This run uses the IHP SG13G2 PDK with a modified .lib file. The gates' delay, capacitance and power values were changed, so the results differ from those of the original IHP SG13G2. The other PDK files (.lef, .gds, wire RC) are unchanged.

<file path="src/rtl/uart_rx_pkg.sv">
// Shared definitions for the UART receiver: FSM state encoding, frame
// constants, parity modes and small bit-level helpers.
package uart_rx_pkg;

  localparam int DATA_BITS  = 8;
  localparam int FRAME_BITS = 11;  // start + 8 data + parity + stop

  // Parity modes, identical to the encoding used by uart_tx.
  localparam int PARITY_EVEN = 0;
  localparam int PARITY_ODD  = 1;

  typedef enum logic [2:0] {
    ST_IDLE   = 3'd0,
    ST_START  = 3'd1,
    ST_DATA   = 3'd2,
    ST_PARITY = 3'd3,
    ST_STOP   = 3'd4,
    ST_BREAK  = 3'd5
  } rx_state_e;

  // Two-out-of-three vote used when majority sampling is enabled.
  function automatic logic majority3(input logic a, input logic b, input logic c);
    return (a & b) | (a & c) | (b & c);
  endfunction

  // Parity bit the transmitter is expected to send for a given byte.
  function automatic logic expected_parity(input logic [DATA_BITS-1:0] data,
                                           input int mode);
    return (mode == PARITY_ODD) ? ~(^data) : (^data);
  endfunction

endpackage

</file>
<file path="src/rtl/uart_rx_sync.sv">
// Two-flop synchroniser for the asynchronous serial input plus a
// falling-edge detector on the synchronised value. All flops reset to the
// idle (high) line level so reset never looks like a start edge.
module uart_rx_sync (
  input  logic clk,
  input  logic reset,
  input  logic rx,
  output logic rx_s,
  output logic rx_fall
);

  logic meta_q;
  logic sync_q;
  logic prev_q;

  // Capture the pin twice, then keep one more copy for edge detection.
  always_ff @(posedge clk or negedge reset) begin
    if (!reset) begin
      meta_q <= 1'b1;
      sync_q <= 1'b1;
      prev_q <= 1'b1;
    end else begin
      meta_q <= rx;
      sync_q <= meta_q;
      prev_q <= sync_q;
    end
  end

  assign rx_s    = sync_q;
  assign rx_fall = prev_q & ~sync_q;

endmodule

</file>
<file path="src/rtl/uart_rx.sv">
// UART receiver: START, 8 data bits LSB first, PARITY, STOP.
// Each frame is presented as a parallel byte with a one-cycle rx_valid
// strobe; parity_err and frame_err are updated together with rx_valid and
// held, like rx_data, until the next frame completes.
// Optional build macro UART_RX_MAJORITY_EN: every bit is a 2-of-3 vote of
// the synchronised line at centre-1, centre and centre+1 (needs
// CLKS_PER_BIT >= 4); this moves each decision, and rx_valid, one clock later.
// Handshake: rx_valid is a pure strobe with no ready; the consumer must take
// rx_data/parity_err/frame_err in the cycle rx_valid is high (they stay
// stable afterwards until the next strobe).
module uart_rx
  import uart_rx_pkg::*;
#(
  parameter int CLK_FREQ  = 6000000,
  parameter int BAUD_RATE = 9600,
  parameter int PARITY    = 0
) (
  input  logic            clk,
  input  logic            reset,
  input  logic            rx,
  output logic [7:0]      rx_data,
  output logic            rx_valid,
  output logic            parity_err,
  output logic            frame_err,
  output logic            rx_busy,
  output rx_state_e       dbg_state
);

  localparam int CLKS_PER_BIT = CLK_FREQ / BAUD_RATE;
  localparam int HALF_BIT     = CLKS_PER_BIT / 2;
  localparam int CNT_W        = $clog2(CLKS_PER_BIT);

  localparam logic [CNT_W-1:0] BIT_LAST = CNT_W'(CLKS_PER_BIT - 1);
  localparam logic [2:0]       LAST_BIT = 3'(DATA_BITS - 1);

`ifdef UART_RX_MAJORITY_EN
  // The vote completes one clock after the centre, so the start-bit decision
  // is taken one count later; later bits keep the same spacing.
  localparam logic [CNT_W-1:0] START_PT = CNT_W'(HALF_BIT);
`else
  localparam logic [CNT_W-1:0] START_PT = CNT_W'(HALF_BIT - 1);
`endif

  logic             rx_s;
  logic             rx_fall;
  logic             samp;

  rx_state_e        state_q,     state_d;
  logic [CNT_W-1:0] cnt_q,       cnt_d;
  logic [2:0]       bit_q,       bit_d;
  logic [7:0]       shift_q,     shift_d;
  logic             perr_pend_q, perr_pend_d;
  logic [7:0]       data_q,      data_d;
  logic             valid_q,     valid_d;
  logic             perr_q,      perr_d;
  logic             ferr_q,      ferr_d;

  uart_rx_sync u_sync (
    .clk     (clk),
    .reset   (reset),
    .rx      (rx),
    .rx_s    (rx_s),
    .rx_fall (rx_fall)
  );

`ifdef UART_RX_MAJORITY_EN
  logic [1:0] hist_q;

  // Keep the two previous synchronised samples for the 3-sample vote.
  always_ff @(posedge clk or negedge reset) begin
    if (!reset) begin
      hist_q <= 2'b11;
    end else begin
      hist_q <= {hist_q[0], rx_s};
    end
  end

  assign samp = majority3(hist_q[1], hist_q[0], rx_s);
`else
  assign samp = rx_s;
`endif

  // State, counters, shift register and output registers.
  always_ff @(posedge clk or negedge reset) begin
    if (!reset) begin
      state_q     <= ST_IDLE;
      cnt_q       <= '0;
      bit_q       <= '0;
      shift_q     <= '0;
      perr_pend_q <= 1'b0;
      data_q      <= '0;
      valid_q     <= 1'b0;
      perr_q      <= 1'b0;
      ferr_q      <= 1'b0;
    end else begin
      state_q     <= state_d;
      cnt_q       <= cnt_d;
      bit_q       <= bit_d;
      shift_q     <= shift_d;
      perr_pend_q <= perr_pend_d;
      data_q      <= data_d;
      valid_q     <= valid_d;
      perr_q      <= perr_d;
      ferr_q      <= ferr_d;
    end
  end

  // Next-state logic: time each bit from the start edge and sample centres.
  always_comb begin
    state_d     = state_q;
    cnt_d       = cnt_q;
    bit_d       = bit_q;
    shift_d     = shift_q;
    perr_pend_d = perr_pend_q;
    data_d      = data_q;
    valid_d     = 1'b0;
    perr_d      = perr_q;
    ferr_d      = ferr_q;

    unique case (state_q)
      ST_IDLE: begin
        cnt_d = '0;
        if (rx_fall) begin
          state_d = ST_START;
        end
      end

      ST_START: begin
        if (cnt_q == START_PT) begin
          cnt_d = '0;
          if (samp) begin
            // Line went back high before mid-start: treat as a glitch.
            state_d = ST_IDLE;
          end else begin
            state_d = ST_DATA;
            bit_d   = '0;
          end
        end else begin
          cnt_d = cnt_q + 1'b1;
        end
      end

      ST_DATA: begin
        if (cnt_q == BIT_LAST) begin
          cnt_d          = '0;
          shift_d[bit_q] = samp;
          if (bit_q == LAST_BIT) begin
            state_d = ST_PARITY;
          end else begin
            bit_d = bit_q + 3'd1;
          end
        end else begin
          cnt_d = cnt_q + 1'b1;
        end
      end

      ST_PARITY: begin
        if (cnt_q == BIT_LAST) begin
          cnt_d       = '0;
          perr_pend_d = (samp != expected_parity(shift_q, PARITY));
          state_d     = ST_STOP;
        end else begin
          cnt_d = cnt_q + 1'b1;
        end
      end

      ST_STOP: begin
        if (cnt_q == BIT_LAST) begin
          cnt_d   = '0;
          valid_d = 1'b1;
          data_d  = shift_q;
          perr_d  = perr_pend_q;
          ferr_d  = ~samp;
          // A low stop bit means a break or framing fault: wait for idle.
          state_d = samp ? ST_IDLE : ST_BREAK;
        end else begin
          cnt_d = cnt_q + 1'b1;
        end
      end

      ST_BREAK: begin
        cnt_d = '0;
        if (rx_s) begin
          state_d = ST_IDLE;
        end
      end

      default: begin
        state_d = ST_IDLE;
        cnt_d   = '0;
      end
    endcase
  end

  assign rx_data    = data_q;
  assign rx_valid   = valid_q;
  assign parity_err = perr_q;
  assign frame_err  = ferr_q;
  assign rx_busy    = (state_q != ST_IDLE);
  assign dbg_state  = state_q;

endmodule

</file>
<file path="config.mk">
export PLATFORM = ihp-sg13g2
export DESIGN_NAME = uart_rx
export DESIGN_NICKNAME = d
export VERILOG_FILES = /design/src/rtl/uart_rx_pkg.sv /design/src/rtl/uart_rx_sync.sv /design/src/rtl/uart_rx.sv
export SDC_FILE = /design/constraint.sdc
export NUM_CORES = 1
export LEC_CHECK = 0
export BUFFER_PORTS_ARGS = -buffer_cell sg13g2_buf_2
export CAP_MARGIN = 20
export CORE_MARGIN = 17
export CORE_UTILIZATION = 42
export DETAILED_ROUTE_END_ITERATION = 8
export GPL_TIMING_DRIVEN = 1
export LIB_FILES = /design/modified/sg13g2_stdcell_typ_1p20V_25C.lib
export REMOVE_ABC_BUFFERS = 1
export SETUP_SLACK_MARGIN = 0.3
export SLEW_MARGIN = 20
export SYNTH_ARGS = -nofsm -noshare
export SYNTH_HDL_FRONTEND = slang
export SYNTH_SLANG_ARGS = --single-unit
</file>
<file path="constraint.sdc">
create_clock -name clk -period 2.4 [get_ports clk]
set_input_delay 0.48 -clock clk [delete_from_list [all_inputs] [get_ports clk]]
set_output_delay 0.48 -clock clk [all_outputs]
set_load 0.05 [all_outputs]
</file>
<file path="ihp-sg13g2_excerpts/config.mk">
# Some lines of ihp-sg13g2/config.mk
# The design's config.mk overrides what is set with ?=.
export DONT_USE_CELLS += \
sg13g2_lgcp_1 \
sg13g2_sighold \
sg13g2_slgcp_1 \
sg13g2_dfrbp_2
export MIN_ROUTING_LAYER    ?= Metal2
export MAX_ROUTING_LAYER    ?= Metal5
</file>
<file path="ihp-sg13g2_excerpts/tech.lef">
# Some lines of ihp-sg13g2/lef/sg13g2_tech.lef
LAYER Metal1
  TYPE ROUTING ;
  DIRECTION HORIZONTAL ;
  PITCH 0.42 ;
  WIDTH 0.16 ;
END Metal1
LAYER Metal2
  TYPE ROUTING ;
  DIRECTION VERTICAL ;
  PITCH 0.48 ;
  WIDTH 0.20 ;
END Metal2
LAYER Metal3
  TYPE ROUTING ;
  DIRECTION HORIZONTAL ;
  PITCH 0.42 ;
  WIDTH 0.20 ;
END Metal3
LAYER Metal4
  TYPE ROUTING ;
  DIRECTION VERTICAL ;
  PITCH 0.48 ;
  WIDTH 0.20 ;
END Metal4
LAYER Metal5
  TYPE ROUTING ;
  DIRECTION HORIZONTAL ;
  PITCH 0.42 ;
  WIDTH 0.20 ;
END Metal5
# Some lines of ihp-sg13g2/lef/sg13g2_stdcell.lef
SITE CoreSite
  CLASS CORE ;
  SIZE 0.48 BY 3.78 ;
END CoreSite
</file>
<file path="ihp-sg13g2_excerpts/setRC.tcl">
# Some lines of ihp-sg13g2/setRC.tcl
# Resistance in kohm and capacitance in pF, per um of wire. Final timing uses extracted values instead.
set_layer_rc -layer Metal2 -resistance 2.53519E-03 -capacitance 1.69121E-04
set_layer_rc -layer Metal3 -resistance 1.54329E-03 -capacitance 1.82832E-04
set_layer_rc -layer Metal4 -resistance 6.31424E-04 -capacitance 1.66454E-04
set_layer_rc -layer Metal5 -resistance 6.84051E-04 -capacitance 8.57431E-05
set_wire_rc -signal -resistance 2.07259E-03 -capacitance 1.73072E-04
set_wire_rc -clock -resistance 2.48603E-03 -capacitance 1.44812E-04
</file>
<file path="ihp-sg13g2_excerpts/modified/cells.lib">
/* Modified .lib (not the original IHP SG13G2 values) */
/* Excerpt of the modified library that the flow read. Cells: for some kinds of gate, the type with
   the most instances after synthesis of the first run. Some cells of the worst setup path after
   synthesis of the first run are included. Delay tables are given for some arcs of that path, cut
   to the rows and columns near its slews and loads. Of an arc's conditions, only those that set its
   delay on the path are kept. The other tables are samples, cut to their first index points.
   Everything else is left out. */
/* /design/modified/sg13g2_stdcell_typ_1p20V_25C.lib (modified) */
library (sg13g2_stdcell_typ_1p20V_25C) {
  delay_model : table_lookup;
  capacitive_load_unit (1,pf);
  leakage_power_unit : "1pW";
  time_unit : "1ns";
  voltage_unit : "1V";
  nom_voltage : 1.2;
  power_lut_template (POWER_7x7ds1) {
    variable_1 : input_transition_time;
    variable_2 : total_output_net_capacitance;
  }
  lu_table_template (TIMING_DELAY_7x7ds1) {
    variable_1 : input_net_transition;
    variable_2 : total_output_net_capacitance;
  }
  power_lut_template (passive_POWER_7x1ds1) {
    variable_1 : input_transition_time;
  }
  cell (sg13g2_a21oi_1) {
    area : 9.072;
    cell_leakage_power : 58.3833;
    pin (Y) {
      direction : "output";
      function : "!((A1*A2)+B1)";
      timing () {
        related_pin : "A1";
        timing_sense : negative_unate;
        timing_type : combinational;
        cell_rise (TIMING_DELAY_7x7ds1) {
          index_1 ("0.0186, 0.0966");
          index_2 ("0.001, 0.0234");
          values ( \
            "0.059576, 0.226953", \
            "0.0922627, 0.268176" \
          );
        }
      }
    }
    pin (A1) {
      direction : "input";
      capacitance : 0.00247141;
      rise_capacitance : 0.00244845;
      fall_capacitance : 0.00249437;
    }
    pin (A2) {
      direction : "input";
      capacitance : 0.00250058;
      rise_capacitance : 0.00253857;
      fall_capacitance : 0.00246259;
    }
    pin (B1) {
      direction : "input";
      capacitance : 0.0023602;
      rise_capacitance : 0.00241802;
      fall_capacitance : 0.00230239;
    }
  }
  cell (sg13g2_and2_1) {
    area : 9.072;
    cell_leakage_power : 60.5484;
    pin (X) {
      direction : "output";
      function : "(A*B)";
      timing () {
        related_pin : "A";
        timing_sense : positive_unate;
        timing_type : combinational;
        cell_rise (TIMING_DELAY_7x7ds1) {
          index_1 ("0.0186, 0.0966");
          index_2 ("0.001, 0.0234, 0.039");
          values ( \
            "0.104087, 0.212079, 0.280692", \
            "0.154625, 0.264145, 0.332639" \
          );
        }
      }
    }
    pin (A) {
      direction : "input";
      capacitance : 0.0021866;
      rise_capacitance : 0.00218816;
      fall_capacitance : 0.00218504;
    }
    pin (B) {
      direction : "input";
      capacitance : 0.00218106;
      rise_capacitance : 0.00222697;
      fall_capacitance : 0.00213516;
    }
  }
  cell (sg13g2_buf_2) {
    area : 9.072;
    cell_leakage_power : 85.3261;
    pin (X) {
      direction : "output";
      function : "A";
      timing () {
        related_pin : "A";
        timing_sense : positive_unate;
        timing_type : combinational;
        cell_rise (TIMING_DELAY_7x7ds1) {
          index_1 ("0.0186, 0.0966, 0.174");
          index_2 ("0.001, 0.0468");
          values ( \
            "0.0706461, 0.159015", \
            "0.117821, 0.207551", \
            "0.148344, 0.239941" \
          );
        }
      }
    }
    pin (A) {
      direction : "input";
      capacitance : 0.00235733;
      rise_capacitance : 0.0023967;
      fall_capacitance : 0.00231797;
    }
  }
  cell (sg13g2_dfrbpq_1) {
    area : 48.9888;
    cell_leakage_power : 311.415;
    pin (Q) {
      direction : "output";
      function : "IQ";
      timing () {
        related_pin : "CLK";
        timing_sense : non_unate;
        timing_type : rising_edge;
        cell_rise (TIMING_DELAY_7x7ds1) {
          index_1 ("0.0186, 0.0966");
          index_2 ("0.0648, 0.108");
          values ( \
            "0.471439, 0.638798", \
            "0.524504, 0.691974" \
          );
        }
      }
    }
    pin (CLK) {
      direction : "input";
      capacitance : 0.00213265;
      rise_capacitance : 0.0022864;
      fall_capacitance : 0.00195328;
      internal_power () {
        rise_power (passive_POWER_7x1ds1) {
          index_1 ("0.0186, 0.0966, 0.174");
          values ( \
            "0.0170121, 0.0164172, 0.0164578" \
          );
        }
      }
    }
    pin (D) {
      direction : "input";
      capacitance : 0.00109311;
      rise_capacitance : 0.00108534;
      fall_capacitance : 0.00110088;
    }
    pin (RESET_B) {
      direction : "input";
      capacitance : 0.00391673;
      rise_capacitance : 0.00392437;
      fall_capacitance : 0.00391035;
    }
    ff (IQ,IQN) {
      clear : "RESET_B'";
      clocked_on : "CLK";
      next_state : "D";
    }
  }
  cell (sg13g2_inv_1) {
    area : 5.4432;
    cell_leakage_power : 22.6812;
    pin (Y) {
      direction : "output";
      function : "!(A)";
    }
    pin (A) {
      direction : "input";
      capacitance : 0.00298215;
      rise_capacitance : 0.00303597;
      fall_capacitance : 0.00292834;
    }
  }
  cell (sg13g2_inv_2) {
    area : 7.2576;
    pin (Y) {
      direction : "output";
      function : "!(A)";
      timing () {
        related_pin : "A";
        timing_sense : negative_unate;
        timing_type : combinational;
        cell_fall (TIMING_DELAY_7x7ds1) {
          index_1 ("0.3294, 0.6408");
          index_2 ("0.001, 0.0468");
          values ( \
            "0.0555508, 0.207932", \
            "0.0708603, 0.285083" \
          );
        }
      }
    }
    pin (A) {
      direction : "input";
      capacitance : 0.00590188;
      rise_capacitance : 0.00600746;
      fall_capacitance : 0.00579628;
    }
  }
  cell (sg13g2_mux2_1) {
    area : 18.144;
    cell_leakage_power : 96.0722;
    pin (X) {
      direction : "output";
      function : "(!S*A0)+(S*A1)";
      timing () {
        related_pin : "S";
        timing_sense : negative_unate;
        timing_type : combinational;
        when : "(A0 * !A1)";
        cell_fall (TIMING_DELAY_7x7ds1) {
          index_1 ("0.0966, 0.174");
          index_2 ("0.001, 0.0234, 0.039");
          values ( \
            "0.178872, 0.247517, 0.285216", \
            "0.200997, 0.269519, 0.307373" \
          );
        }
      }
      internal_power () {
        related_pin : "S";
        rise_power (POWER_7x7ds1) {
          index_1 ("0.0186, 0.0966, 0.174");
          index_2 ("0.001, 0.0234");
          values ( \
            "0.0150674, 0.0156992", \
            "0.0149158, 0.0155156", \
            "0.014864, 0.0153463" \
          );
        }
      }
    }
    pin (A0) {
      direction : "input";
      capacitance : 0.00269713;
      rise_capacitance : 0.00273832;
      fall_capacitance : 0.00265594;
    }
    pin (A1) {
      direction : "input";
      capacitance : 0.00279807;
      rise_capacitance : 0.00283909;
      fall_capacitance : 0.00275705;
    }
    pin (S) {
      direction : "input";
      capacitance : 0.0048988;
      rise_capacitance : 0.00494369;
      fall_capacitance : 0.00485391;
    }
  }
  cell (sg13g2_nand2_1) {
    area : 7.2576;
    cell_leakage_power : 59.3093;
    pin (Y) {
      direction : "output";
      function : "!(A*B)";
    }
    pin (A) {
      direction : "input";
      capacitance : 0.00305909;
      rise_capacitance : 0.0031033;
      fall_capacitance : 0.00301487;
    }
    pin (B) {
      direction : "input";
      capacitance : 0.00315681;
      rise_capacitance : 0.00328179;
      fall_capacitance : 0.00303181;
    }
  }
  cell (sg13g2_nand3_1) {
    area : 9.072;
    pin (Y) {
      direction : "output";
      function : "!(A*B*C)";
      timing () {
        related_pin : "C";
        timing_sense : negative_unate;
        timing_type : combinational;
        cell_fall (TIMING_DELAY_7x7ds1) {
          index_1 ("0.174, 0.3294");
          index_2 ("0.001, 0.0234, 0.039");
          values ( \
            "0.157825, 0.395289, 0.54485", \
            "0.194733, 0.466778, 0.624955" \
          );
        }
      }
    }
    pin (A) {
      direction : "input";
      capacitance : 0.00305256;
      rise_capacitance : 0.00309068;
      fall_capacitance : 0.00301443;
    }
    pin (B) {
      direction : "input";
      capacitance : 0.00319006;
      rise_capacitance : 0.0033018;
      fall_capacitance : 0.00307831;
    }
    pin (C) {
      direction : "input";
      capacitance : 0.00315792;
      rise_capacitance : 0.00328627;
      fall_capacitance : 0.00302958;
    }
  }
  cell (sg13g2_nor2_1) {
    area : 7.2576;
    cell_leakage_power : 46.4372;
    pin (Y) {
      direction : "output";
      function : "!(A+B)";
    }
    pin (A) {
      direction : "input";
      capacitance : 0.00349678;
      rise_capacitance : 0.00346401;
      fall_capacitance : 0.00352956;
    }
    pin (B) {
      direction : "input";
      capacitance : 0.00335692;
      rise_capacitance : 0.00344169;
      fall_capacitance : 0.00327214;
    }
  }
  cell (sg13g2_nor3_2) {
    area : 16.3296;
    pin (Y) {
      direction : "output";
      function : "!(A+B+C)";
      timing () {
        related_pin : "A";
        timing_sense : negative_unate;
        timing_type : combinational;
        cell_rise (TIMING_DELAY_7x7ds1) {
          index_1 ("0.0186, 0.0966, 0.174");
          index_2 ("0.001, 0.0468");
          values ( \
            "0.0921629, 0.362357", \
            "0.125255, 0.39847", \
            "0.144903, 0.427163" \
          );
        }
      }
      timing () {
        related_pin : "C";
        timing_sense : negative_unate;
        timing_type : combinational;
        cell_rise (TIMING_DELAY_7x7ds1) {
          index_1 ("0.0966, 0.174, 0.3294");
          index_2 ("0.001, 0.0468");
          values ( \
            "0.0917762, 0.373347", \
            "0.110604, 0.413751", \
            "0.136472, 0.492107" \
          );
        }
      }
    }
    pin (A) {
      direction : "input";
      capacitance : 0.00662364;
      rise_capacitance : 0.006548;
      fall_capacitance : 0.00669929;
    }
    pin (B) {
      direction : "input";
      capacitance : 0.00661457;
      rise_capacitance : 0.00661267;
      fall_capacitance : 0.00661646;
    }
    pin (C) {
      direction : "input";
      capacitance : 0.00640763;
      rise_capacitance : 0.00660462;
      fall_capacitance : 0.00621062;
    }
  }
  cell (sg13g2_o21ai_1) {
    area : 9.072;
    cell_leakage_power : 81.0496;
    pin (Y) {
      direction : "output";
      function : "!((A1+A2)*B1)";
      timing () {
        related_pin : "A1";
        timing_sense : negative_unate;
        timing_type : combinational;
        cell_rise (TIMING_DELAY_7x7ds1) {
          index_1 ("0.0186, 0.0966, 0.174");
          index_2 ("0.001, 0.0234");
          values ( \
            "0.0634994, 0.212446", \
            "0.0905809, 0.24323", \
            "0.10819, 0.269577" \
          );
        }
      }
    }
    pin (A1) {
      direction : "input";
      capacitance : 0.00276467;
      rise_capacitance : 0.00284063;
      fall_capacitance : 0.00268871;
    }
    pin (A2) {
      direction : "input";
      capacitance : 0.00273929;
      rise_capacitance : 0.00289258;
      fall_capacitance : 0.002586;
    }
    pin (B1) {
      direction : "input";
      capacitance : 0.0026319;
      rise_capacitance : 0.00270569;
      fall_capacitance : 0.0025581;
    }
  }
  cell (sg13g2_or2_1) {
    area : 9.072;
    cell_leakage_power : 71.2349;
    pin (X) {
      direction : "output";
      function : "(A+B)";
      timing () {
        related_pin : "A";
        timing_sense : positive_unate;
        timing_type : combinational;
        cell_rise (TIMING_DELAY_7x7ds1) {
          index_1 ("0.0186, 0.0966");
          index_2 ("0.001, 0.0234");
          values ( \
            "0.057494, 0.124788", \
            "0.095401, 0.163229" \
          );
        }
      }
    }
    pin (A) {
      direction : "input";
      capacitance : 0.00293781;
      rise_capacitance : 0.00292657;
      fall_capacitance : 0.00294905;
    }
    pin (B) {
      direction : "input";
      capacitance : 0.00273357;
      rise_capacitance : 0.00279526;
      fall_capacitance : 0.00267187;
    }
  }
  cell (sg13g2_xnor2_1) {
    area : 14.5152;
    cell_leakage_power : 120.756;
    pin (Y) {
      direction : "output";
      function : "!(A^B)";
      timing () {
        related_pin : "A";
        timing_sense : non_unate;
        timing_type : combinational;
        cell_rise (TIMING_DELAY_7x7ds1) {
          index_1 ("0.0186, 0.0966, 0.174");
          index_2 ("0.001, 0.0234, 0.039");
          values ( \
            "0.0511323, 0.17523, 0.259766", \
            "0.0770215, 0.205468, 0.290346", \
            "0.0931044, 0.231585, 0.317196" \
          );
        }
      }
      internal_power () {
        related_pin : "B";
        rise_power (POWER_7x7ds1) {
          index_1 ("0.0186, 0.0966, 0.174");
          index_2 ("0.001, 0.0234");
          values ( \
            "0.0105002, 0.0104565", \
            "0.0100551, 0.0102632", \
            "0.0100624, 0.0102816" \
          );
        }
      }
    }
    pin (A) {
      direction : "input";
      capacitance : 0.00556557;
      rise_capacitance : 0.00559843;
      fall_capacitance : 0.00553271;
    }
    pin (B) {
      direction : "input";
      capacitance : 0.00503743;
      rise_capacitance : 0.00505851;
      fall_capacitance : 0.00501634;
    }
  }
}
</file>
(results with the modified .lib)
==> The excerpt's cells in the synthesized netlist of the first run <==
{ "synth_cell_usage": {"columns": ["cell", "n", "area_um2"], "rows": [
  ["dfrbpq_1", 39, 1910.6],
  ["nor2_1", 21, 152.4],
  ["mux2_1", 19, 344.7],
  ["xnor2_1", 13, 188.7],
  ["nand2_1", 13, 94.3],
  ["o21ai_1", 12, 108.9],
  ["nand3_1", 7, 63.5],
  ["inv_1", 6, 32.7],
  ["a21oi_1", 5, 45.4],
  ["and2_1", 3, 27.2],
  ["buf_2", 3, 27.2],
  ["nor3_2", 2, 32.7],
  ["or2_1", 2, 18.1],
  ["inv_2", 1, 7.3],
  ["other types (16)", 31, 379.2],
  ["total", 177, 3432.8]
]} }

==> Cell delays on the worst setup path before layout of the first run <==
No wires, ideal clock.
{ "synth_path_start": {"path_type": "reg-to-reg", "launch_clock_arrival_ns": 0.0000} }
{ "synth_arcs": {"columns": ["cell", "pins", "edge_in_out", "input_transition_ns", "fanout", "output_load_pF", "arc_delay_ns"], "rows": [
  ["dfrbpq_1", "CLK -> Q", "rise -> rise", 0.0000, 5, 0.0650, 0.4596],
  ["inv_2", "A -> Y", "rise -> fall", 0.3779, 9, 0.0299, 0.1603],
  ["nor3_2", "A -> Y", "fall -> rise", 0.1193, 9, 0.0255, 0.2787],
  ["nand3_1", "C -> Y", "rise -> fall", 0.2948, 5, 0.0194, 0.4035],
  ["nor3_2", "C -> Y", "fall -> rise", 0.3166, 1, 0.0049, 0.1646],
  ["mux2_1", "S -> X", "rise -> fall", 0.1451, 1, 0.0011, 0.1930]
]} }
{ "synth_path_end": {"arrival_ns": 1.6597, "required_time_ns": 2.2289, "setup_slack_ns": 0.5692} }

(results with the modified .lib)
==> flow_metrics.tcl, run 1 <==
set metrics [dict create \
    status "completed" \
    fillers 461 \
    power_frac_seq_pct 71.9 \
    drv_fanout 0 \
    path_delay_family "simple AND/OR/NAND/NOR gates" \
    drc 0 \
    start_kind "register" \
    hold_viol 0 \
    slew_viol_final 0 \
    clk_path_buf_depth 2 \
    cts_setup_buffers 0 \
    fin_nets 215 \
    hold_buffers 0 \
    num_rows 23 \
    place.gp.congestion 0.474 \
    cts_tree "built" \
    antenna_found_initial 0 \
    synth.most_common_cell "dfrbpq_1" \
    min_delay_path_depth 0 \
    power_switching_share_pct 15.0 \
    drive_gt1_share_pct 14.7 \
    initial_core_util_pct 44.0 \
    root_buffer "buf_4" \
    hold_class "reg -> reg" \
    drt-total-wl_um 5050 \
    fmaxAchievable_mhz 537 \
    worst_pin_slew_ps 368 \
    synth.avg_cell_area_um2 19.4 \
    path_cells "nor4_2 > and4_1 > buf_1 > nor3_1 > a21o_1 > o21ai_1 > nor2_1" \
    whs_ps 294 \
    synth_area_leaders "dfrbpq_1, mux2_1, xnor2_1, nor2_1, o21ai_1" \
    die-area_um2 15500 \
    relSlewSlack_pct 85.3 \
    hp-start "u_sync.meta_q" \
    drt-pass1-iter-count 4 \
    maxCapViolations 0 \
    yosysWarnings 1 \
    vias 1336 \
    reg2reg_depth 7 \
    cts_sinks 39 \
    arrival_ps 1970 \
    synth_area_leader_cell "dfrbpq_1" \
    critical_path.max_fanout 8 \
    synth_top_cells_by_count "dfrbpq_1, nor2_1, mux2_1, nand2_1, xnor2_1" \
    finalSetupViolCount 0 \
    yosysSeqAreaShare_pct 55.7 \
    die_x_um 124 \
    syn_inst 177 \
    post-route-period-util_pct 77.6 \
    via_per_inst 6.33 \
    rsz0062_at_grt "no" \
    synth_top_area_share_pct 55.7 \
    drt-metal2-wl_um 2690 \
    syn-cell-area_um2 3430 \
    pwr-share-comb_pct 13.6 \
    slowest_delay_ps 360 \
    switchingPower_uw 306 \
    skew_ps 4.46 \
    cts_resized 0 \
    yosys_register_bits 39 \
    ff2ff_setup_slack_ps 540 \
    p_leak_uw 0.138 \
    fp.dieH_um 124 \
    area_delta_synth_final_pct 9.20 \
    synth.distinct_cells 30 \
    crit_slowest_cell "and4_1" \
    cp_num_buf_inv 1 \
    worstSetupEndpointType "register" \
    critPathKind "reg -> reg" \
    overflow 0 \
    worstPathRequired_ps 2510 \
    p_clk_share_pct 14.5 \
    peakVddDrop_v 0.00703 \
    tns_ps 0 \
    hold_path_end "u_sync.rx_s" \
    crit-reg2reg-launch "cnt_q[0]" \
    initialDrtViolationCount 104 \
    internal-power_uw 1740 \
    first_global_vias 1382 \
    core_um2 7800 \
    ctsHtreeMaxLevel 3 \
    cts.clk_slew.worst_paths_ps 50 \
    metal4_length_um 76 \
    antenna_cells 0 \
    wl_metal3_um 2270 \
    grt_max_degree 9 \
    p_total_uw 2040 \
    port_buffers 17 \
    p_per_area_nw_per_um2 545 \
    tap_cells 0 \
    io_pins 18 \
    numCtsBuffers 9 \
    postRouteAntennaNets 0 \
    min_period_ps 1860 \
    ys.flop_type "dfrbpq_1" \
    routedWlPerCell_um 23.9 \
    rr_endpoint "cnt_q[9]" \
    grt_pass1_wl_um 8370 \
    clk_latency_ps 280 \
    track_usage_pct 4.86 \
    dp.final_hpwl_um 3980 \
]
-- cell usage in the layout (no fill, tap or decap), types with 5 or more instances in the layout --
cell	instances
xnor2_1	13
buf_1	14
xor2_1	6
nand3_1	7
mux2_1	19
dfrbpq_1	39
o21ai_1	12
a21oi_1	5
inv_1	6
buf_2	18
nor2_1	21
nand2_1	13
nor3_1	5
buf_4	9
-- cell type report --
type / instances / area (um2) / share of cell area, %
flip-flops and latches: 39 / 1910 / 51.0
multi-input cells: 124 / 1400 / 37.4
repair buffers: 31 / 256 / 6.82
clock buffers: 10 / 140 / 3.73
inverters: 7 / 39.9 / 1.06
-- worst register-to-register path: stages (launching register included) --
cell and delay (ps):
dfrbpq_1 310, nor4_2 230, and4_1 360, buf_1 240, nor3_1 100, a21o_1 160
o21ai_1 180, nor2_1 100
-- per-layer routing --
layer	vias to the layer above	GRT usage [%]	share of wire, %
Metal1	704	-	-
Metal2	615	12.4	53
Metal3	15	7.68	45
Metal4	2	0	1.5
Metal5	-	0	0.46
-- logic make-up (layout without fill, tap and decap cells) --
group	after synthesis	after routing	share of synthesized area (%)
buffers and inverters	14	48	3.49
and+or+nand+nor	66	66	17.2
muxes	19	19	10.0
AOI/OAI and AO/OA	20	20	5.55
DFF	39	39	55.7
xor gates and xnor gates	19	19	8.03
-- worst max-delay path by stage --
stage / startpoint / end / slack, ps / cells past startpoint
floorplan: dbg_state[2] / rx_valid / 100 / 2
detailed placement: cnt_q[0] / cnt_q[9] / 560 / 7
finish: cnt_q[0] / cnt_q[9] / 540 / 7
CTS: cnt_q[0] / cnt_q[9] / 530 / 7
global route: cnt_q[0] / perr_pend_q / 310 / 6
global placement: cnt_q[0] / rx_data[3] / 580 / 5
-- power groups by stage --
stage	registers [uW]	logic, uW	clock network (uW)
2_1_floorplan	1510	177	0
3_3_place_gp	1490	271	0
3_5_place_dp	1490	279	0
4_1_cts	1470	279	306
5_1_grt	1470	306	331
6_report	1470	279	295
-- through the flow --
stage	setup WS [ps]	cells	util (%)	instance area (um2)
floorplan	103	170	-	3350
global placement	584	201	46.2	3610
detailed placement	555	201	46.2	3610
CTS	532	211	48.0	3750
global route	308	211	48.0	3750
finish	538	211	48.0	3750
-- state kept, by name, summed over array words and instances (netlist names) --
| signal | flops |
|---|---|
| rx_valid | 1 |
| cnt_q | 10 |
| shift_q | 8 |
| bit_q | 3 |
| frame_err | 1 |
| u_sync.rx_s | 1 |
| rx_data | 8 |
| parity_err | 1 |
| u_sync.prev_q | 1 |
| perr_pend_q | 1 |
| u_sync.meta_q | 1 |
| dbg_state | 3 |
Note: power is estimated with default switching activity, not from simulation.
==> inputs of run 2 (changes only) <==
clock period = 1.58 ns   (was 2.4 ns; I/O delays follow)
(results with the modified .lib)
==> flow_metrics.tcl, run 2 (synthesized netlist as in run 1, its figures left out) <==
set metrics [dict create \
    status "complete, but fails checks" \
    violations "setup timing" \
    drive_gt1_share_pct 33.0 \
    crit-reg2reg-launch "cnt_q[0]" \
    p_total_uw 3530 \
    overflow 0 \
    drv_fanout 0 \
    root_buffer "buf_4" \
    place.gp.congestion 0.474 \
    drt-total-wl_um 6000 \
    cts_sinks 39 \
    layout_commonest_cell "buf_1" \
    numCtsBuffers 9 \
    initial_core_util_pct 44.0 \
    grt_max_degree 9 \
    mostFrequentLayoutCells "buf_1, dfrbpq_1, buf_2" \
    antenna_cells 0 \
    die-area_um2 15500 \
    ff2ff_setup_slack_ps -130 \
    fmaxAchievable_mhz 583 \
    drc 0 \
    core_um2 7800 \
    slew_viol_final 0 \
    cts.clk_slew.worst_paths_ps 50 \
    drt-pass1-iter-count 4 \
    worstSetupEndpointType "register" \
    maxCapViolations 0 \
    ctsHtreeMaxLevel 3 \
    vias 1502 \
    area_delta_synth_final_pct 30.2 \
    arrival_ps 1840 \
    start_kind "register" \
    antenna_found_initial 0 \
    port_buffers 17 \
    hold_viol 0 \
    initialDrtViolationCount 89 \
    final_util_pct 57.3 \
    io_pins 18 \
    critical_path.max_fanout 5 \
    fp.dieH_um 124 \
    peakVddDrop_v 0.00608 \
    dp.final_hpwl_um 3980 \
    critPathKind "reg -> reg" \
    worst_pin_slew_ps 302 \
    cts_tree "built" \
    tap_cells 0 \
    hold_class "in -> reg" \
    postRouteAntennaNets 0 \
    worstSetupStartpoint "cnt_q[0]" \
    p_per_area_nw_per_um2 791 \
    fin_nets 265 \
    min_delay_path_depth 2 \
    p_leak_uw 0.124 \
    whs_ps 158 \
    largest_reg_flops 10 \
    worstPathRequired_ps 1710 \
    hp-start "rx" \
    relSlewSlack_pct 88.0 \
    track_usage_pct 5.29 \
    first_global_vias 1491 \
    layout_setup_ws_ps -135 \
    hold_path_end "u_sync.meta_q" \
    post-route-period-util_pct 109 \
    min_period_ps 1710 \
    via_per_inst 5.75 \
    num_rows 23 \
    reg2reg_depth 6 \
    grt_pass1_wl_um 8950 \
    clk_path_buf_depth 2 \
    die_x_um 124 \
    skew_ps 7.58 \
    rsz0062_at_grt "yes" \
    finalSetupViolCount 27 \
    routedWlPerCell_um 23.0 \
    clk_latency_ps 290 \
    rr_endpoint "shift_q[1]" \
    largest_register "cnt_q" \
]
run 2: cell types whose count changed in the layout (fill, tap and decap cells not counted), moves of 5 or more:
cell / before / now
buf_8: 0 / 13
buf_2: 18 / 28
nand2_1: 13 / 7
dfrbpq_1: 39 / 32
nor3_1: 5 / 0
nor2_1: 21 / 11
dfrbpq_2: 0 / 7
nor3_2: 2 / 7
nor2_2: 0 / 10
buf_1: 14 / 40
nand2_2: 0 / 6
run 2: how the worst max path moves through the flow:
stage | end | cells after the start
finish | shift_q[1] | 6
global route | shift_q[1] | 6
CTS | shift_q[7] | 6
detailed placement | shift_q[2] | 6
global placement | shift_q[2] | 6
floorplan | rx_valid | 2
run 2: layout make-up:
class / instances / area, um2
Clock buffer: 10 / 140
Fill cell: 405 / 3330
Inverter: 7 / 41.7
Multi-Input combinational cell: 124 / 1510
Sequential cell: 39 / 1920
Timing Repair Buffer: 81 / 856
run 2: where the power goes:
group / switching, uW / internal (uW)
sequential: 36.8 / 2190
clock: 188 / 272
combinational: 350 / 493
run 2: stage by stage:
stage / cells / area [um2] / TNS (ps) / setup WS (ps)
global route: 261 / 4470 / -4680 / -240
CTS: 250 / 4180 / -863 / -86.9
global placement: 232 / 3840 / -773 / -70.6
floorplan: 170 / 3350 / -9710 / -717
finish: 261 / 4470 / -1720 / -135
detailed placement: 232 / 3840 / -1750 / -121
run 2: repair_timing:
action / 4_1_cts / 5_1_grt
endpoints found under the setup margin: 37 / 37
hold buffers: 0 / 0
setup buffers: 8 / 11
resized for setup: 30 / 39
pin swaps: 16 / 15
run 2: critical path: stages, from the launching register on:
cell,delay (ps)
dfrbpq_2,280
nor4_2,230
and4_2,380
nand3_1,160
buf_2,200
nor3_2,110
mux2_1,180
run 2: per-layer routing:
layer,track usage (%),up-vias,wire [um]
Metal1,-,798,-
Metal2,14.0,670,3240
Metal3,7.96,34,2520
Metal4,0,0,236
Metal5,0,-,0
==> inputs of run 3 (changes only) <==
ABC_AREA = 1   (was default)
BUFFER_PORTS_ARGS = -buffer_cell sg13g2_buf_4   (was -buffer_cell sg13g2_buf_2)
(results with the modified .lib)
==> flow_metrics.tcl, run 3 <==
set metrics [dict create \
    p_total_uw 3530 \
    hold_viol 0 \
    clk_path_buf_depth 2 \
    post-route-period-util_pct 102 \
    crit-reg2reg-launch "cnt_q[3]" \
    worstPathRequired_ps 1710 \
    antenna_cells 0 \
    min_period_ps 1610 \
    hold_buffers 0 \
    synth.distinct_cells 22 \
    rr_endpoint "shift_q[6]" \
    fin_nets 315 \
    grt_pass1_wl_um 9320 \
    cp_num_buf_inv 3 \
    placed_cells 257 \
    ys.flop_type "dfrbpq_1" \
    syn-cell-area_um2 3450 \
    reg2reg_depth 10 \
    drt-metal2-wl_um 3270 \
    maxCapViolations 0 \
    arrival_ps 1740 \
    mostFrequentLayoutCells "buf_1, o21ai_1, dfrbpq_1" \
    port_buffers 17 \
    slew_viol_final 0 \
    status "complete, but fails checks" \
    cts_tree "built" \
    root_buffer "buf_4" \
    die-area_um2 15500 \
    tap_cells 0 \
    postRouteAntennaNets 0 \
    power_frac_seq_pct 63.0 \
    yosysSeqAreaShare_pct 55.3 \
    internal-power_uw 2900 \
    metal4_length_um 329 \
    layout_setup_ws_ps -34.7 \
    ff2ff_setup_slack_ps -30 \
    num_rows 23 \
    min_delay_path_depth 2 \
    track_usage_pct 5.46 \
    cts_sinks 39 \
    dp.final_hpwl_um 4030 \
    initialDrtViolationCount 131 \
    core_um2 7850 \
    finalNonFillerCells 311 \
    cts.clk_slew.worst_paths_ps 50 \
    worst_pin_slew_ps 287 \
    fmaxAchievable_mhz 619 \
    synth.most_common_cell "dfrbpq_1" \
    clk_latency_ps 290 \
    hold_class "in -> reg" \
    routedWlPerCell_um 20.3 \
    wl_metal3_um 2720 \
    violations "setup timing" \
    pwr-share-comb_pct 23.9 \
    numCtsBuffers 9 \
    hold_path_end "u_sync.meta_q" \
    critPathKind "reg -> reg" \
    vias 1708 \
    hp-start "rx" \
    synth_area_leaders "dfrbpq_1, o21ai_1, inv_1, mux2_1, xnor2_1" \
    yosysWarnings 1 \
    largest_register "cnt_q" \
    path_delay_family "simple AND/OR/NAND/NOR gates" \
    drv_fanout 0 \
    cp.depth 10 \
    critical_path.max_fanout 6 \
    ctsHtreeMaxLevel 3 \
    power_switching_share_pct 17.7 \
    slowest_delay_ps 280 \
    start_kind "register" \
    drt-pass1-iter-count 4 \
    path_cells "inv_4 > nand3_1 > nor2_2 > nand2_2 > buf_1 > nor2_2 > buf_8 > nand2_2 > o21ai_1 > o21ai_1" \
    die_x_um 125 \
    rsz0062_at_grt "yes" \
    finalSetupViolCount 8 \
    synth_top_area_share_pct 55.3 \
    antenna_found_initial 0 \
    peakVddDrop_v 0.00688 \
    synth_top_cells_by_count "dfrbpq_1, o21ai_1, inv_1, nor2_1, nand2_1" \
    io_pins 18 \
    p_per_area_nw_per_um2 751 \
    syn_inst 211 \
    skew_ps 7.70 \
    overflow 0 \
    relSlewSlack_pct 88.6 \
    switchingPower_uw 626 \
    p_leak_uw 0.117 \
    initial_core_util_pct 44.0 \
    area_delta_synth_final_pct 36.0 \
    synth.avg_cell_area_um2 16.4 \
    place.gp.congestion 0.465 \
    crit_slowest_cell "dfrbpq_2" \
    drive_gt1_share_pct 34.7 \
    p_clk_share_pct 13.1 \
    worstSetupEndpointType "register" \
    via_per_inst 5.49 \
    yosys_register_bits 39 \
    drt-total-wl_um 6310 \
    first_global_vias 1596 \
    layout_commonest_cell "buf_1" \
    largest_reg_flops 10 \
    fp.dieH_um 125 \
    synth_area_leader_cell "dfrbpq_1" \
    grt_max_degree 9 \
    drc 0 \
]
[run 3: cell count changes in the layout (fill, tap and decap cells not counted), sizes merged, moves of 3 or more]
cell,change
buf,+11
inv,+28
mux2,-11
nand2,+10
nand3,+7
nand4,-3
nor3,+4
o21ai,+23
xnor2,-4
xor2,-5
[run 3: power groups by stage]
stage               registers (uW)  logic (uW)  clock network (uW)
floorplan                     2280         300                   0
global placement              2230         524                   0
detailed placement            2230         522                   0
CTS                           2220         626                 478
global route                  2220         904                 516
finish                        2220         843                 464
[run 3: layout make-up]
class                           instances  area (um2)
Fill cell                             414        3150
Inverter                               35         210
Clock buffer                           10         140
Multi-Input combinational cell        135        1450
Sequential cell                        39        1930
Timing Repair Buffer                   92         969
[run 3: what timing repair did]
| item | 4_1_cts | 5_1_grt |
|---|---|---|
| pin swaps | 13 | 21 |
| cloned | 0 | 0 |
| hold endpoints to repair | 0 | 0 |
| endpoints found under the setup margin | 36 | 38 |
| setup buffers | 18 | 26 |
| gates resized for setup | 24 | 41 |
[run 3: worst max-delay path by stage]
| stage | from | to | slack (ps) |
|---|---|---|---|
| 5_1_grt | cnt_q[3] | shift_q[6] | -140 |
| 2_1_floorplan | dbg_state[1] | shift_q[4] | -90 |
| 3_3_place_gp | cnt_q[0] | dbg_state[1] | -20 |
| 6_report | cnt_q[3] | shift_q[6] | -30 |
| 3_5_place_dp | cnt_q[0] | dbg_state[2] | -40 |
| 4_1_cts | cnt_q[3] | dbg_state[1] | 40 |
[run 3: logic make-up after synthesis]
family / synth area share, %
flip-flops: 55.3
AND/OR/NAND/NOR: 19.4
XOR/XNOR: 4.20
AO/OA/AOI/OAI: 10.8
buffers and inverters: 6.14
multiplexers: 4.20
[run 3: per-layer routing]
layer   part of all wire [%]  vias to the layer above  GRT usage [%]
Metal1                     -                      916              -
Metal5                     0                        -              0
Metal4                   5.2                        0              0
Metal2                    52                      736           13.7
Metal3                    43                       56           8.78
[run 3: worst register-to-register path: stages (launching register included)]
cell and delay [ps]:
dfrbpq_2 280, inv_4 30, nand3_1 180, nor2_2 150, nand2_2 150, buf_1 130
nor2_2 140, buf_8 150, nand2_2 100, o21ai_1 110, o21ai_1 50
[run 3: stage by stage]
stage | hold WS [ps] | setup slack (ps) | area (um2) | TNS (ps) | util, %
after global routing | 142 | -140 | 4700 | -2220 | 59.9
after CTS | 160 | 35.6 | 4320 | 0 | 55.0
after detailed placement | 267 | -37.8 | 3950 | -92.5 | 50.3
after floorplan | 258 | -85.4 | 3440 | -529 | -
after global placement | 263 | -16.5 | 3950 | -23.1 | 50.3
final | 173 | -34.7 | 4700 | -168 | 59.9
